File: config.mk
export PLATFORM = ihp-sg13g2
export DESIGN_NAME = mdio_txn_arbiter
export DESIGN_NICKNAME = d
export VERILOG_FILES = /design/src/rtl/mdio_pkg.sv /design/src/rtl/mdio_rr_arb.sv /design/src/rtl/mdio_txn_arbiter.sv
export SDC_FILE = /design/constraint.sdc
export NUM_CORES = 1
export LEC_CHECK = 0
export ABC_AREA = 1
export ABC_CLOCK_PERIOD_IN_PS = 1900
export BUFFER_PORTS_ARGS = -buffer_cell sg13g2_buf_4
export CAP_MARGIN = 20
export CORE_MARGIN = 20
export CORE_UTILIZATION = 35
export DETAILED_ROUTE_END_ITERATION = 6
export HOLD_SLACK_MARGIN = 0.08
export REMOVE_ABC_BUFFERS = 1
export SYNTH_ARGS = -nofsm -noshare
export SYNTH_HDL_FRONTEND = slang
export SYNTH_SLANG_ARGS = --single-unit
export TNS_END_PERCENT = 30
File: constraint.sdc
create_clock -name clk -period 1.9 [get_ports clk]
set_input_delay 0.57 -clock clk [delete_from_list [all_inputs] [get_ports clk]]
set_output_delay 0.57 -clock clk [all_outputs]
set_load 0.05 [all_outputs]
File: src/rtl/mdio_pkg.sv
// -----------------------------------------------------------------------------
// mdio_pkg
// Shared definitions for the MDIO transaction arbiter:
//   - Clause-22 frame constants (start, opcode, turnaround codes)
//   - bit offsets of each frame field inside the 32-bit frame
//   - arbiter FSM state encoding
//   - build_frame(): packs one request into a 32-bit Clause-22 frame
// -----------------------------------------------------------------------------
package mdio_pkg;

  // Frame field codes
  localparam logic [1:0] ST_CODE  = 2'b01;
  localparam logic [1:0] OP_WRITE = 2'b01;
  localparam logic [1:0] OP_READ  = 2'b10;
  localparam logic [1:0] TA_WRITE = 2'b10;
  localparam logic [1:0] TA_READ  = 2'b11;

  // Field LSB positions inside the 32-bit frame
  localparam int ST_LSB   = 30;
  localparam int OP_LSB   = 28;
  localparam int PHY_LSB  = 23;
  localparam int REG_LSB  = 18;
  localparam int TA_LSB   = 16;
  localparam int DATA_LSB = 0;

  typedef enum logic [2:0] {
    S_IDLE,
    S_LAUNCH,
    S_WAIT,
    S_RESP,
    S_GAP
  } state_t;

  // Read frames carry zero in the data field; the PHY drives it on the wire.
  function automatic logic [31:0] build_frame(input logic        write,
                                              input logic [4:0]  phyad,
                                              input logic [4:0]  regad,
                                              input logic [15:0] wdata);
    logic [31:0] f;
    f                   = '0;
    f[ST_LSB   +: 2]    = ST_CODE;
    f[OP_LSB   +: 2]    = write ? OP_WRITE : OP_READ;
    f[PHY_LSB  +: 5]    = phyad;
    f[REG_LSB  +: 5]    = regad;
    f[TA_LSB   +: 2]    = write ? TA_WRITE : TA_READ;
    f[DATA_LSB +: 16]   = write ? wdata : 16'h0000;
    return f;
  endfunction

endpackage

File: src/rtl/mdio_rr_arb.sv
// -----------------------------------------------------------------------------
// mdio_rr_arb
// Combinational round-robin grant. Searches req starting at ptr and wrapping
// upward; the first set bit wins.
// Ports:
//   req    in  NREQ  request vector
//   ptr    in  2     highest-priority index (0..NREQ-1)
//   grant  out NREQ  one-hot grant (all zero when no request)
//   index  out 2     index of the winner (0 when no request)
//   any    out 1     at least one request present
// -----------------------------------------------------------------------------
module mdio_rr_arb #(
  parameter int NREQ = 2
) (
  input  logic [NREQ-1:0] req,
  input  logic [1:0]      ptr,
  output logic [NREQ-1:0] grant,
  output logic [1:0]      index,
  output logic            any
);

  // Padded to four entries so a 2-bit index is always in range.
  logic [3:0] req_pad;
  logic [1:0] idx;

  // NOTE: every signal written in an always_comb gets a default first; a path
  // that leaves one unassigned would infer a latch.
  always_comb begin
    req_pad = 4'(req);
    grant   = '0;
    index   = '0;
    any     = 1'b0;
    idx     = '0;
    for (int i = 0; i < NREQ; i++) begin
      idx = 2'((int'(ptr) + i) % NREQ);
      if (!any && req_pad[idx]) begin
        any   = 1'b1;
        index = idx;
      end
    end
    for (int j = 0; j < NREQ; j++) begin
      grant[j] = any && (index == 2'(j));
    end
  end

endmodule

File: src/rtl/mdio_txn_arbiter.sv
// -----------------------------------------------------------------------------
// mdio_txn_arbiter
// Shares one MDIO master between NREQ requesters. Round-robin arbitration,
// packs the winner's request into a Clause-22 frame, launches it with a
// one-cycle mst_start, waits for mst_done and returns read data / write ack
// to the owning requester, then enforces IFG_CYCLES idle cycles.
//
// Build option: define MDIO_TIMEOUT_EN to add a WAIT-state watchdog that
// completes the transaction with rsp_err=1 after TIMEOUT_CYCLES.
//
// Ports:
//   clk          in   clock, posedge
//   reset        in   asynchronous active-low reset
//   req_valid    in   NREQ     request pending per requester
//   req_write    in   NREQ     1=write, 0=read
//   req_phyad    in   5*NREQ   PHY address, requester i at [5i+4:5i]
//   req_regad    in   5*NREQ   register address, requester i at [5i+4:5i]
//   req_wdata    in   16*NREQ  write data, requester i at [16i+15:16i]
//   req_ready    out  NREQ     one-cycle accept pulse to the winner
//   rsp_valid    out  NREQ     one-cycle completion pulse to the owner
//   rsp_rdata    out  16       read data (0 for writes)
//   rsp_err      out  1        watchdog timeout flag
//   mst_start    out  1        one-cycle launch pulse to the MDIO master
//   mst_frame    out  32       frame, held until the next grant
//   mst_done     in   1        master finished the frame (honoured in WAIT only)
//   mst_rd_data  in   16       master read data, sampled on mst_done
//   busy         out  1        FSM not in IDLE
//   owner        out  2        current or last granted requester
// -----------------------------------------------------------------------------
module mdio_txn_arbiter
  import mdio_pkg::*;
#(
  parameter int NREQ           = 2,
  parameter int IFG_CYCLES     = 2,
  parameter int TIMEOUT_CYCLES = 128
) (
  input  logic               clk,
  input  logic               reset,
  input  logic [NREQ-1:0]    req_valid,
  input  logic [NREQ-1:0]    req_write,
  input  logic [5*NREQ-1:0]  req_phyad,
  input  logic [5*NREQ-1:0]  req_regad,
  input  logic [16*NREQ-1:0] req_wdata,
  output logic [NREQ-1:0]    req_ready,
  output logic [NREQ-1:0]    rsp_valid,
  output logic [15:0]        rsp_rdata,
  output logic               rsp_err,
  output logic               mst_start,
  output logic [31:0]        mst_frame,
  input  logic               mst_done,
  input  logic [15:0]        mst_rd_data,
  output logic               busy,
  output logic [1:0]         owner
);

  if (NREQ < 2 || NREQ > 4 || TIMEOUT_CYCLES < 1 || IFG_CYCLES < 0) begin : g_param_check
    $error("mdio_txn_arbiter: unsupported parameter values");
  end

  localparam int GAP_W = (IFG_CYCLES > 1) ? $clog2(IFG_CYCLES) : 1;

  state_t             state_q, state_d;
  logic [1:0]         ptr_q;
  logic [1:0]         owner_q;
  logic               write_q;
  logic [31:0]        frame_q;
  logic [15:0]        rdata_q;
  logic               err_q;
  logic [GAP_W-1:0]   gap_cnt_q;
  logic               gap_last;
  logic               timeout;

  logic [NREQ-1:0]    arb_grant;
  logic [1:0]         arb_index;
  logic               arb_any;

  // Request fields padded to four requesters so a 2-bit index never overruns.
  logic [3:0]         write_pad;
  logic [19:0]        phy_pad;
  logic [19:0]        reg_pad;
  logic [63:0]        wdata_pad;

  assign write_pad = 4'(req_write);
  assign phy_pad   = 20'(req_phyad);
  assign reg_pad   = 20'(req_regad);
  assign wdata_pad = 64'(req_wdata);

  assign gap_last  = (gap_cnt_q == GAP_W'(IFG_CYCLES - 1));

  mdio_rr_arb #(.NREQ(NREQ)) u_arb (
    .req   (req_valid),
    .ptr   (ptr_q),
    .grant (arb_grant),
    .index (arb_index),
    .any   (arb_any)
  );

`ifdef MDIO_TIMEOUT_EN
  localparam int TW = $clog2(TIMEOUT_CYCLES + 1);
  logic [TW-1:0] wait_cnt_q;

  // Counter reads k in the k-th cycle after the launch cycle, so the
  // response lands TIMEOUT_CYCLES+1 cycles after mst_start.
  assign timeout = (state_q == S_WAIT) && (wait_cnt_q >= TW'(TIMEOUT_CYCLES));

  always_ff @(posedge clk or negedge reset) begin
    if (!reset) begin
      wait_cnt_q <= '0;
    end else if (state_q == S_LAUNCH) begin
      wait_cnt_q <= TW'(1);
    end else if (state_q == S_WAIT && !timeout) begin
      wait_cnt_q <= wait_cnt_q + TW'(1);
    end
  end
`else
  assign timeout = 1'b0;
`endif

  // NOTE: state and datapath registers use non-blocking assignments so every
  // flop samples pre-edge values regardless of statement order.
  always_ff @(posedge clk or negedge reset) begin
    if (!reset) begin
      state_q <= S_IDLE;
    end else begin
      state_q <= state_d;
    end
  end

  always_comb begin
    state_d = state_q;
    unique case (state_q)
      S_IDLE:   if (arb_any) state_d = S_LAUNCH;
      S_LAUNCH: state_d = S_WAIT;
      S_WAIT:   if (mst_done || timeout) state_d = S_RESP;
      S_RESP:   state_d = (IFG_CYCLES == 0) ? S_IDLE : S_GAP;
      S_GAP:    if (gap_last) state_d = S_IDLE;
      default:  state_d = S_IDLE;
    endcase
  end

  always_ff @(posedge clk or negedge reset) begin
    if (!reset) begin
      ptr_q     <= '0;
      owner_q   <= '0;
      write_q   <= 1'b0;
      frame_q   <= '0;
      rdata_q   <= '0;
      err_q     <= 1'b0;
      gap_cnt_q <= '0;
    end else begin
      unique case (state_q)
        S_IDLE: begin
          if (arb_any) begin
            owner_q <= arb_index;
            write_q <= write_pad[arb_index];
            frame_q <= build_frame(write_pad[arb_index],
                                   phy_pad[5*int'(arb_index) +: 5],
                                   reg_pad[5*int'(arb_index) +: 5],
                                   wdata_pad[16*int'(arb_index) +: 16]);
          end
        end
        S_WAIT: begin
          // A real completion wins over a watchdog expiry in the same cycle.
          if (mst_done) begin
            rdata_q <= write_q ? 16'h0000 : mst_rd_data;
            err_q   <= 1'b0;
          end else if (timeout) begin
            rdata_q <= 16'h0000;
            err_q   <= 1'b1;
          end
        end
        S_RESP: begin
          ptr_q     <= (owner_q == 2'(NREQ - 1)) ? 2'd0 : owner_q + 2'd1;
          gap_cnt_q <= '0;
        end
        S_GAP: begin
          gap_cnt_q <= gap_cnt_q + GAP_W'(1);
        end
        default: ;
      endcase
    end
  end

  // req_ready is a combinational accept so the requester sees it in the same
  // cycle the grant is latched; it is forced low while reset is held.
  always_comb begin
    req_ready = '0;
    rsp_valid = '0;
    if (state_q == S_IDLE && reset) begin
      req_ready = arb_grant;
    end
    for (int j = 0; j < NREQ; j++) begin
      rsp_valid[j] = (state_q == S_RESP) && (owner_q == 2'(j));
    end
  end

  assign mst_start = (state_q == S_LAUNCH);
  assign busy      = (state_q != S_IDLE);
  assign mst_frame = frame_q;
  assign owner     = owner_q;
  assign rsp_rdata = rdata_q;
  assign rsp_err   = err_q;

endmodule
==> results.py, run 1 <==
metrics = {
    "outcome": {
        "status": "finished, final reports clean",
    },
    "clock_network": {
        "cts_tree": "built",
        "h-tree-depth": 3,
        "insertion_delay_ps": 230,
        "ctsLongestPathBuffers": 2,
        "clk_pin_slew_ps": 50,
        "ctsHoldBuffers": 0,
        "numClockSinks": 51,
        "cts_root_buf": "buf_4",
        "cts_setup_buffers": 0,
        "cts_buffers": 9,
        "cts_resized": 0,
    },
    "die": {
        "rows": 29,
        "ios": 132,
        "start_util": 0.362,
        "tapCellCount": 0,
        "fp.coreArea_sq_um": 12400,
        "die_w_um": 153,
        "die_h_um": 153,
        "dieArea_sq_um": 23500,
    },
    "place": {
        "dp_hpwl_mm": 9.36,
        "routabilityCongestion": 0.564,
        "port_buffers": 128,
    },
    "power_and_ir_drop": {
        "power.total_mw": 4.77,
        "leakagePower_nw": 413,
        "ir_worst_vdd_mv": 8.38,
        "power_density_nw_per_um2": 731,
    },
    "synth": {
        "syn_inst": 304,
        "avgSynthCellArea_sq_um": 14.7,
        "ys_seq_area_frac": 0.557,
        "synthDistinctLibCells": 18,
        "syn-cell-area_sq_um": 4480,
        "synthFlopType": "dfrbpq_1",
        "yosys_warnings": 1,
        "synth_seq_cells": 51,
    },
    "timing": {
        "period_needed_ps": 1790,
        "fin_skew_ps": 3.17,
        "grt_setup_unrepaired": "no",
        "fanout_violations": 0,
        "hold_violations": 0,
        "slew_viol_final": 0,
        "max_slew_margin": 0.911,
        "worst_slew_pin_slew_ps": 223,
        "final-setup-viol-count": 0,
        "whs_ps": 300,
        "tns_ps": 0,
        "min_period_over_period": 0.942,
        "fmax_ghz": 0.559,
    },
    "grt": {
        "grt_use_total": 0.0649,
        "grt_pass1_wl_mm": 16.9,
        "antenna_found_initial": 0,
        "grt_overflow": 0,
        "grt_pass1_vias": 2472,
        "grt_start_max_net_pins": 9,
    },
    "worst_setup_path": {
        "startpoint_type": "input pin",
        "worstPathArrival_ps": 1220,
        "worstReg2RegEnd": "mst_frame[3]",
        "reg2reg_from": "ptr_q[0]",
        "reg2regPathDepth": 10,
        "critPathCaptureType": "primary output",
        "worstPathRequired_ps": 1330,
        "crit_type": "input pin to primary output",
        "rrSetupSlack_ps": 630,
        "crit_path_max_fanout": 6,
    },
    "detailed_routing": {
        "drt_iter0_markers": 92,
        "viasPerCell": 4.98,
        "postRouteAntennaNets": 0,
        "drc": 0,
        "num_vias": 2264,
        "post_drt_wl_per_cell_um": 23.9,
        "drtPass1Iterations": 4,
        "totalWireLength_mm": 10.9,
    },
    "run": {
        "drv_cap": 0,
    },
    "hold_path": {
        "hold_start": "rsp_rdata[3]",
        "holdPathStages": 2,
        "hold_end": "rsp_rdata[3]",
        "worstHoldPathType": "flop to flop",
    },
    "layout": {
        "fillerInstances": 714,
        "final_nets": 527,
        "synthToLayoutAreaGrowth_pct": 45.4,
        "final_common_cell": "buf_4",
        "utilization": 0.527,
        "mostFrequentLayoutCells": "buf_4 (137), nand2_1 (113), o21ai_1 (54), dfrbpq_1 (51), inv_1 (32)",
        "diodes": 0,
        "drive_gt1_frac": 0.312,
    },
}
-- logic make-up after synthesis --
logic type	count (synthesis)	synth area share
and+or+nand+nor	147	0.249
AOI/OAI and AO/OA	56	0.113
DFF	51	0.557
buffers and inverters	49	0.0785
other	1	0.00162
-- per-stage QoR --
stage | setup slack, ps | area [sq um] | instances
2_1_floorplan | -637 | 4290 | 284
3_3_place_gp | 158 | 6360 | 441
3_5_place_dp | 98.7 | 6360 | 441
4_1_cts | 92.4 | 6520 | 455
5_1_grt | 15.6 | 6520 | 455
6_report | 110 | 6520 | 455
-- flip-flops by register name, indices dropped and copies added (netlist names) --
register	count
gap_cnt_q	1
mst_frame	29
owner	1
ptr_q	1
rsp_rdata	16
state_q	3
-- power breakdown --
group | switching (mW) | internal, mW
clock network | 0.228 | 0.182
registers | 0.174 | 2.08
logic | 1.35 | 0.750
-- cell type report --
| type | count | area [sq um] | area share |
|---|---|---|---|
| tie | 3 | 21.8 | 0.00334 |
| clock buffer | 9 | 131 | 0.0200 |
| multi-input combinational | 203 | 1620 | 0.249 |
| sequential | 51 | 2500 | 0.383 |
| clock inverter | 5 | 27.2 | 0.00418 |
| timing repair buffer | 157 | 2070 | 0.317 |
| inverter | 27 | 147 | 0.0226 |
-- synth_stat cells (all sizes together), types with 2 or more instances --
cell type,n,share of area
nand3,4,0.0081
buf,22,0.046
nor2,15,0.026
nor2b,2,0.0049
nor3,5,0.010
o21ai,54,0.11
inv,27,0.033
nand2b,5,0.010
nand2,115,0.19
dfrbpq,51,0.56
a21oi,2,0.0040
-- worst max-delay path by stage --
| stage | to | slack, ps | from | depth (start not counted) |
|---|---|---|---|---|
| after floorplan | req_ready[0] | -640 | req_valid[0] | 4 |
| after global placement | req_ready[0] | 160 | req_valid[0] | 6 |
| after detailed placement | req_ready[0] | 100 | req_valid[0] | 6 |
| after CTS | req_ready[0] | 90 | req_valid[0] | 6 |
| after global routing | req_ready[0] | 20 | req_valid[0] | 6 |
| final | req_ready[0] | 110 | req_valid[0] | 6 |
-- critical path, stage by stage --
cell     delay (ps)
buf_4            70
nand2_1          70
nand2_1         120
inv_1           100
nor3_1          130
buf_4           160
-- per-layer routing --
metal / share of wire / up-vias / wire length (um) / track usage
Metal3: 0.47 / 18 / 5130 / 0.110
Metal4: 0.0036 / 0 / 39 / 0
Metal2: 0.53 / 966 / 5710 / 0.155
Metal5: 0 / - / 0 / 0
Metal1: - / 1280 / - / -
No activity file was read; power rests on OpenSTA's default activity.
==> inputs of run 2 (changes only) <==
MAX_ROUTING_LAYER = Metal4   (was not set)
==> run 2 against run 1 <==
  * Register-to-register slack barely moved
  * Critical path depth unchanged
  * Clock skew is 0.59 ps higher
  * Non-clock buffer count unchanged
  * Maximum frequency barely moved
  * Hold slack got worse by 1.2 ps
  * Clock-buffer cell count did not move
  * Clock power hardly changed
  * Combinational power about the same
  * Die area did not move
  * Power about the same
  * Final cell count unchanged
  * Critical path type unchanged
==> results.py, run 2 (synthesized netlist as in run 1, its figures left out) <==
metrics = {
    "outcome": {
        "status": "finished, final reports clean",
    },
    "clock_network": {
        "numClockSinks": 51,
        "cts_root_buf": "buf_4",
        "ctsHoldBuffers": 0,
        "cts_tree": "built",
        "cts_resized": 0,
        "cts_setup_buffers": 0,
        "cts_buffers": 9,
        "clk_pin_slew_ps": 50,
        "insertion_delay_ps": 230,
        "h-tree-depth": 3,
        "ctsLongestPathBuffers": 2,
    },
    "detailed_routing": {
        "totalWireLength_mm": 10.9,
        "viasPerCell": 4.98,
        "drc": 0,
        "num_vias": 2268,
        "drt_iter0_markers": 95,
        "metal3_wirelength_mm": 5.09,
        "post_drt_wl_per_cell_um": 24.0,
        "drtPass1Iterations": 4,
        "metal2_length_mm": 5.78,
        "wl_metal4_um": 44,
        "postRouteAntennaNets": 0,
    },
    "place": {
        "dp_hpwl_mm": 9.36,
        "routabilityCongestion": 0.704,
        "place_inst": 441,
        "port_buffers": 128,
    },
    "layout": {
        "diodes": 0,
        "final_common_cell": "buf_4",
        "final_nets": 527,
        "synthToLayoutAreaGrowth_pct": 45.4,
        "largest_register_ffs": 29,
        "drive_gt1_frac": 0.312,
        "stdcell_count": 455,
        "mostFrequentLayoutCells": "buf_4 (137), nand2_1 (113), o21ai_1 (54), dfrbpq_1 (51), inv_1 (32)",
    },
    "die": {
        "rows": 29,
        "fp.coreArea_sq_um": 12400,
        "tapCellCount": 0,
        "die_w_um": 153,
        "ios": 132,
        "start_util": 0.362,
        "dieArea_sq_um": 23500,
        "die_h_um": 153,
    },
    "hold_path": {
        "worstHoldPathType": "flop to flop",
    },
    "power_and_ir_drop": {
        "ir_worst_vdd_mv": 8.34,
        "power.total_mw": 4.76,
        "power_density_nw_per_um2": 731,
        "leakagePower_nw": 413,
    },
    "timing": {
        "fanout_violations": 0,
        "max_slew_margin": 0.912,
        "hold_violations": 0,
        "fmax_ghz": 0.559,
        "slew_viol_final": 0,
        "min_period_over_period": 0.942,
        "tns_ps": 0,
        "worst_slew_pin_slew_ps": 221,
        "period_needed_ps": 1790,
        "fin_skew_ps": 3.76,
        "grt_setup_unrepaired": "no",
        "final-setup-viol-count": 0,
    },
    "worst_setup_path": {
        "crit_path_max_fanout": 6,
        "worstPathArrival_ps": 1220,
        "critPathCaptureType": "primary output",
        "worstPathRequired_ps": 1330,
        "startpoint_type": "input pin",
        "crit_type": "input pin to primary output",
    },
    "grt": {
        "grt_start_max_net_pins": 9,
        "grt_pass1_wl_mm": 17.0,
        "grt_pass1_vias": 2489,
        "antenna_found_initial": 0,
        "grt_overflow": 0,
        "grt_use_total": 0.0903,
    },
    "run": {
        "drv_cap": 0,
    },
}
==> run 2: cell counts in the layout (fill, tap and decap cells not counted) <==
Identical to the previous run, type by type.
==> run 2: critical path, cell delays in order <==
cell and delay (ps):
buf_4 70, nand2_1 70, nand2_1 120, inv_1 110
nor3_1 130, buf_4 160
==> run 2: cell type report <==
type	count	area, sq um
tie	3	21.8
fill	714	5850
clock inverter	5	27.2
multi-input combinational	203	1620
inverter	27	147
clock buffer	9	131
sequential	51	2500
timing repair buffer	157	2070
==> run 2: report_power, final <==
part | internal, mW | switching, mW | total, mW
combinational | 0.750 | 1.35 | 2.10
clock | 0.182 | 0.226 | 0.409
sequential | 2.08 | 0.173 | 2.26
total | 3.02 | 1.74 | 4.76
==> run 2: stage by stage <==
step                 util  instance area (sq um)  hold slack [ps]  worst slack, ps
finish              0.527                   6520              299              111
global route        0.527                   6520              309             14.8
CTS                 0.527                   6520              299             92.4
detailed placement  0.514                   6360              284             98.7
global placement    0.514                   6360              281              158
floorplan               -                   4290              274             -637
==> run 2: per-layer routing <==
layer,vias up,track usage,share of wire
Metal1,1283,-,-
Metal2,971,0.156,0.53
Metal3,14,0.109,0.47
Metal4,0,0,0.0040
Metal5,-,-,0
==> run 2: path summary, 6_finish.rpt <==
path	startpoint	end	slack [ps]	cells past startpoint
max	req_valid[0]	req_ready[0]	110	6
min in group asynchronous	reset	state_q[1]	540	1
max in group asynchronous	reset	mst_frame[11]	620	4
min reg2reg	rsp_rdata[6]	rsp_rdata[6]	300	2
max reg2reg	ptr_q[0]	mst_frame[3]	630	10
min	rsp_rdata[6]	rsp_rdata[6]	300	2
==> inputs of run 3 (changes only) <==
CTS_BUF_LIST = sg13g2_buf_8 sg13g2_buf_16   (was not set)
==> run 3 against run 2 <==
  * Clock-buffer cell count unchanged
  * Final cell count unchanged
  * Register-to-register slack about the same
  * Critical path type unchanged
  * First-iteration DRC count down 5.3%
  * Hold slack worse by 4.6 ps
  * Highest routed layer unchanged
  * Routed wire length about the same
  * Largest power group unchanged
  * Power up 4.4%
==> results.py, run 3 (synthesized netlist as in run 1, its figures left out) <==
metrics = {
    "timing": {
        "min_period_over_period": 0.941,
        "hold_violations": 0,
        "fmax_ghz": 0.559,
        "fin_skew_ps": 2.72,
        "final-setup-viol-count": 0,
        "fanout_violations": 0,
        "worst_slew_pin_slew_ps": 226,
        "fin_ws_ps": 112,
        "period_needed_ps": 1790,
        "slew_viol_final": 0,
        "max_slew_margin": 0.910,
        "grt_setup_unrepaired": "no",
    },
    "detailed_routing": {
        "drc": 0,
        "metal3_wirelength_mm": 5.11,
        "num_vias": 2261,
        "viasPerCell": 4.97,
        "drtPass1Iterations": 4,
        "drt_iter0_markers": 90,
        "metal2_length_mm": 5.78,
        "top_layer_used": "Metal4",
        "post_drt_wl_per_cell_um": 24.0,
        "postRouteAntennaNets": 0,
        "wl_metal4_um": 22,
        "totalWireLength_mm": 10.9,
    },
    "worst_setup_path": {
        "worstPathRequired_ps": 1330,
        "max_stage_delay_ps": 160,
        "crit_type": "input pin to primary output",
        "rrSetupSlack_ps": 640,
        "crit_path_max_fanout": 6,
        "critPathCaptureType": "primary output",
        "cp_top_family": "buffers and inverters",
        "path_buf_inv": 3,
        "worstPathArrival_ps": 1220,
        "startpoint_type": "input pin",
        "cp_slowest_cell": "buf_4",
        "crit_chain": "buf_4 > nand2_1 > nand2_1 > inv_1 > nor3_1 > buf_4",
    },
    "power_and_ir_drop": {
        "power_density_nw_per_um2": 754,
        "pwr-share-seq": 0.456,
        "p_int_mw": 3.20,
        "comb_power_share": 0.422,
        "ir_worst_vdd_mv": 6.27,
        "leakagePower_nw": 413,
        "power_frac_clock": 0.123,
        "p_sw_mw": 1.77,
        "swShare": 0.357,
    },
    "die": {
        "fp.coreArea_sq_um": 12400,
        "die_w_um": 153,
        "start_util": 0.362,
        "die_h_um": 153,
        "dieArea_sq_um": 23500,
        "rows": 29,
        "ios": 132,
        "tapCellCount": 0,
    },
    "place": {
        "port_buffers": 128,
        "routabilityCongestion": 0.704,
        "dp_slack_ps": 98.7,
        "dp_hpwl_mm": 9.36,
        "dpl-instance-area_sq_um": 6360,
    },
    "grt": {
        "grt_pass1_vias": 2496,
        "grt_overflow": 0,
        "antenna_found_initial": 0,
        "grt_pass1_wl_mm": 17.0,
        "grt_start_max_net_pins": 9,
        "grt_use_total": 0.0903,
    },
    "clock_network": {
        "h-tree-depth": 3,
        "cts_buffers": 9,
        "insertion_delay_ps": 170,
        "clk_pin_slew_ps": 30,
        "ctsLongestPathBuffers": 2,
        "cts_resized": 0,
        "cts_tree": "built",
        "numClockSinks": 51,
        "ctsHoldBuffers": 0,
        "cts_setup_buffers": 0,
        "cts_root_buf": "buf_8",
    },
    "hold_path": {
        "worstHoldPathType": "flop to flop",
    },
    "layout": {
        "utilization": 0.534,
        "final_nets": 527,
        "drive_gt1_frac": 0.312,
        "design_area_sq_um": 6600,
        "final_common_cell": "buf_4",
        "largest_register_ffs": 29,
        "synthToLayoutAreaGrowth_pct": 47.2,
        "diodes": 0,
        "mostFrequentLayoutCells": "buf_4 (128), nand2_1 (113), o21ai_1 (54), dfrbpq_1 (51), inv_1 (32)",
    },
    "outcome": {
        "status": "finished, final reports clean",
    },
    "run": {
        "drv_cap": 0,
    },
}
[run 3: stage by stage]
stage / total power [mW] / hold WS, ps / std cells / TNS, ps
after floorplan: 3.48 / 274 / 284 / -1270
after global placement: 4.38 / 281 / 441 / 0
after detailed placement: 4.41 / 284 / 441 / 0
after CTS: 5.03 / 294 / 455 / 0
after global routing: 5.24 / 303 / 455 / 0
final: 4.97 / 294 / 455 / 0
[run 3: worst register-to-register path, delay by kind of cell, from the launching register on]
kind | cells | stage delay (ps)
AO/OA/AOI/OAI | 1 | 50
flip-flops | 1 | 170
AND/OR/NAND/NOR | 5 | 370
buffers and inverters | 4 | 560
[run 3: final cells by class]
| class | count | area (sq um) |
|---|---|---|
| fillers | 704 | 5770 |
| flip-flops and latches | 51 | 2500 |
| repair buffers | 157 | 2070 |
| multi-input cells | 203 | 1620 |
| clock buffers | 9 | 212 |
| inverters | 27 | 147 |
| clock inverters | 5 | 27.2 |
| tie cells | 3 | 21.8 |
[run 3: layer usage]
layer / track usage / vias to the layer above
Metal1: - / 1286
Metal2: 0.152 / 967
Metal3: 0.112 / 8
Metal4: 0 / 0
Metal5: - / -
[run 3: final timing paths]
check	depth (start not counted)	to	startpoint
min in group asynchronous	1	state_q[1]	reset
worst min-delay path	2	rsp_rdata[6]	rsp_rdata[6]
worst max register to register	10	mst_frame[3]	ptr_q[0]
max in group asynchronous	4	mst_frame[11]	reset
worst max-delay path	6	req_ready[0]	req_valid[0]
worst min register to register	2	rsp_rdata[6]	rsp_rdata[6]
[run 3: power groups by stage]
stage | clock network (mW) | logic [mW] | registers (mW)
after global routing | 0.669 | 2.27 | 2.30
after detailed placement | 0 | 2.13 | 2.28
final | 0.611 | 2.10 | 2.27
after CTS | 0.628 | 2.13 | 2.27
after floorplan | 0 | 0.588 | 2.89
after global placement | 0 | 2.12 | 2.27
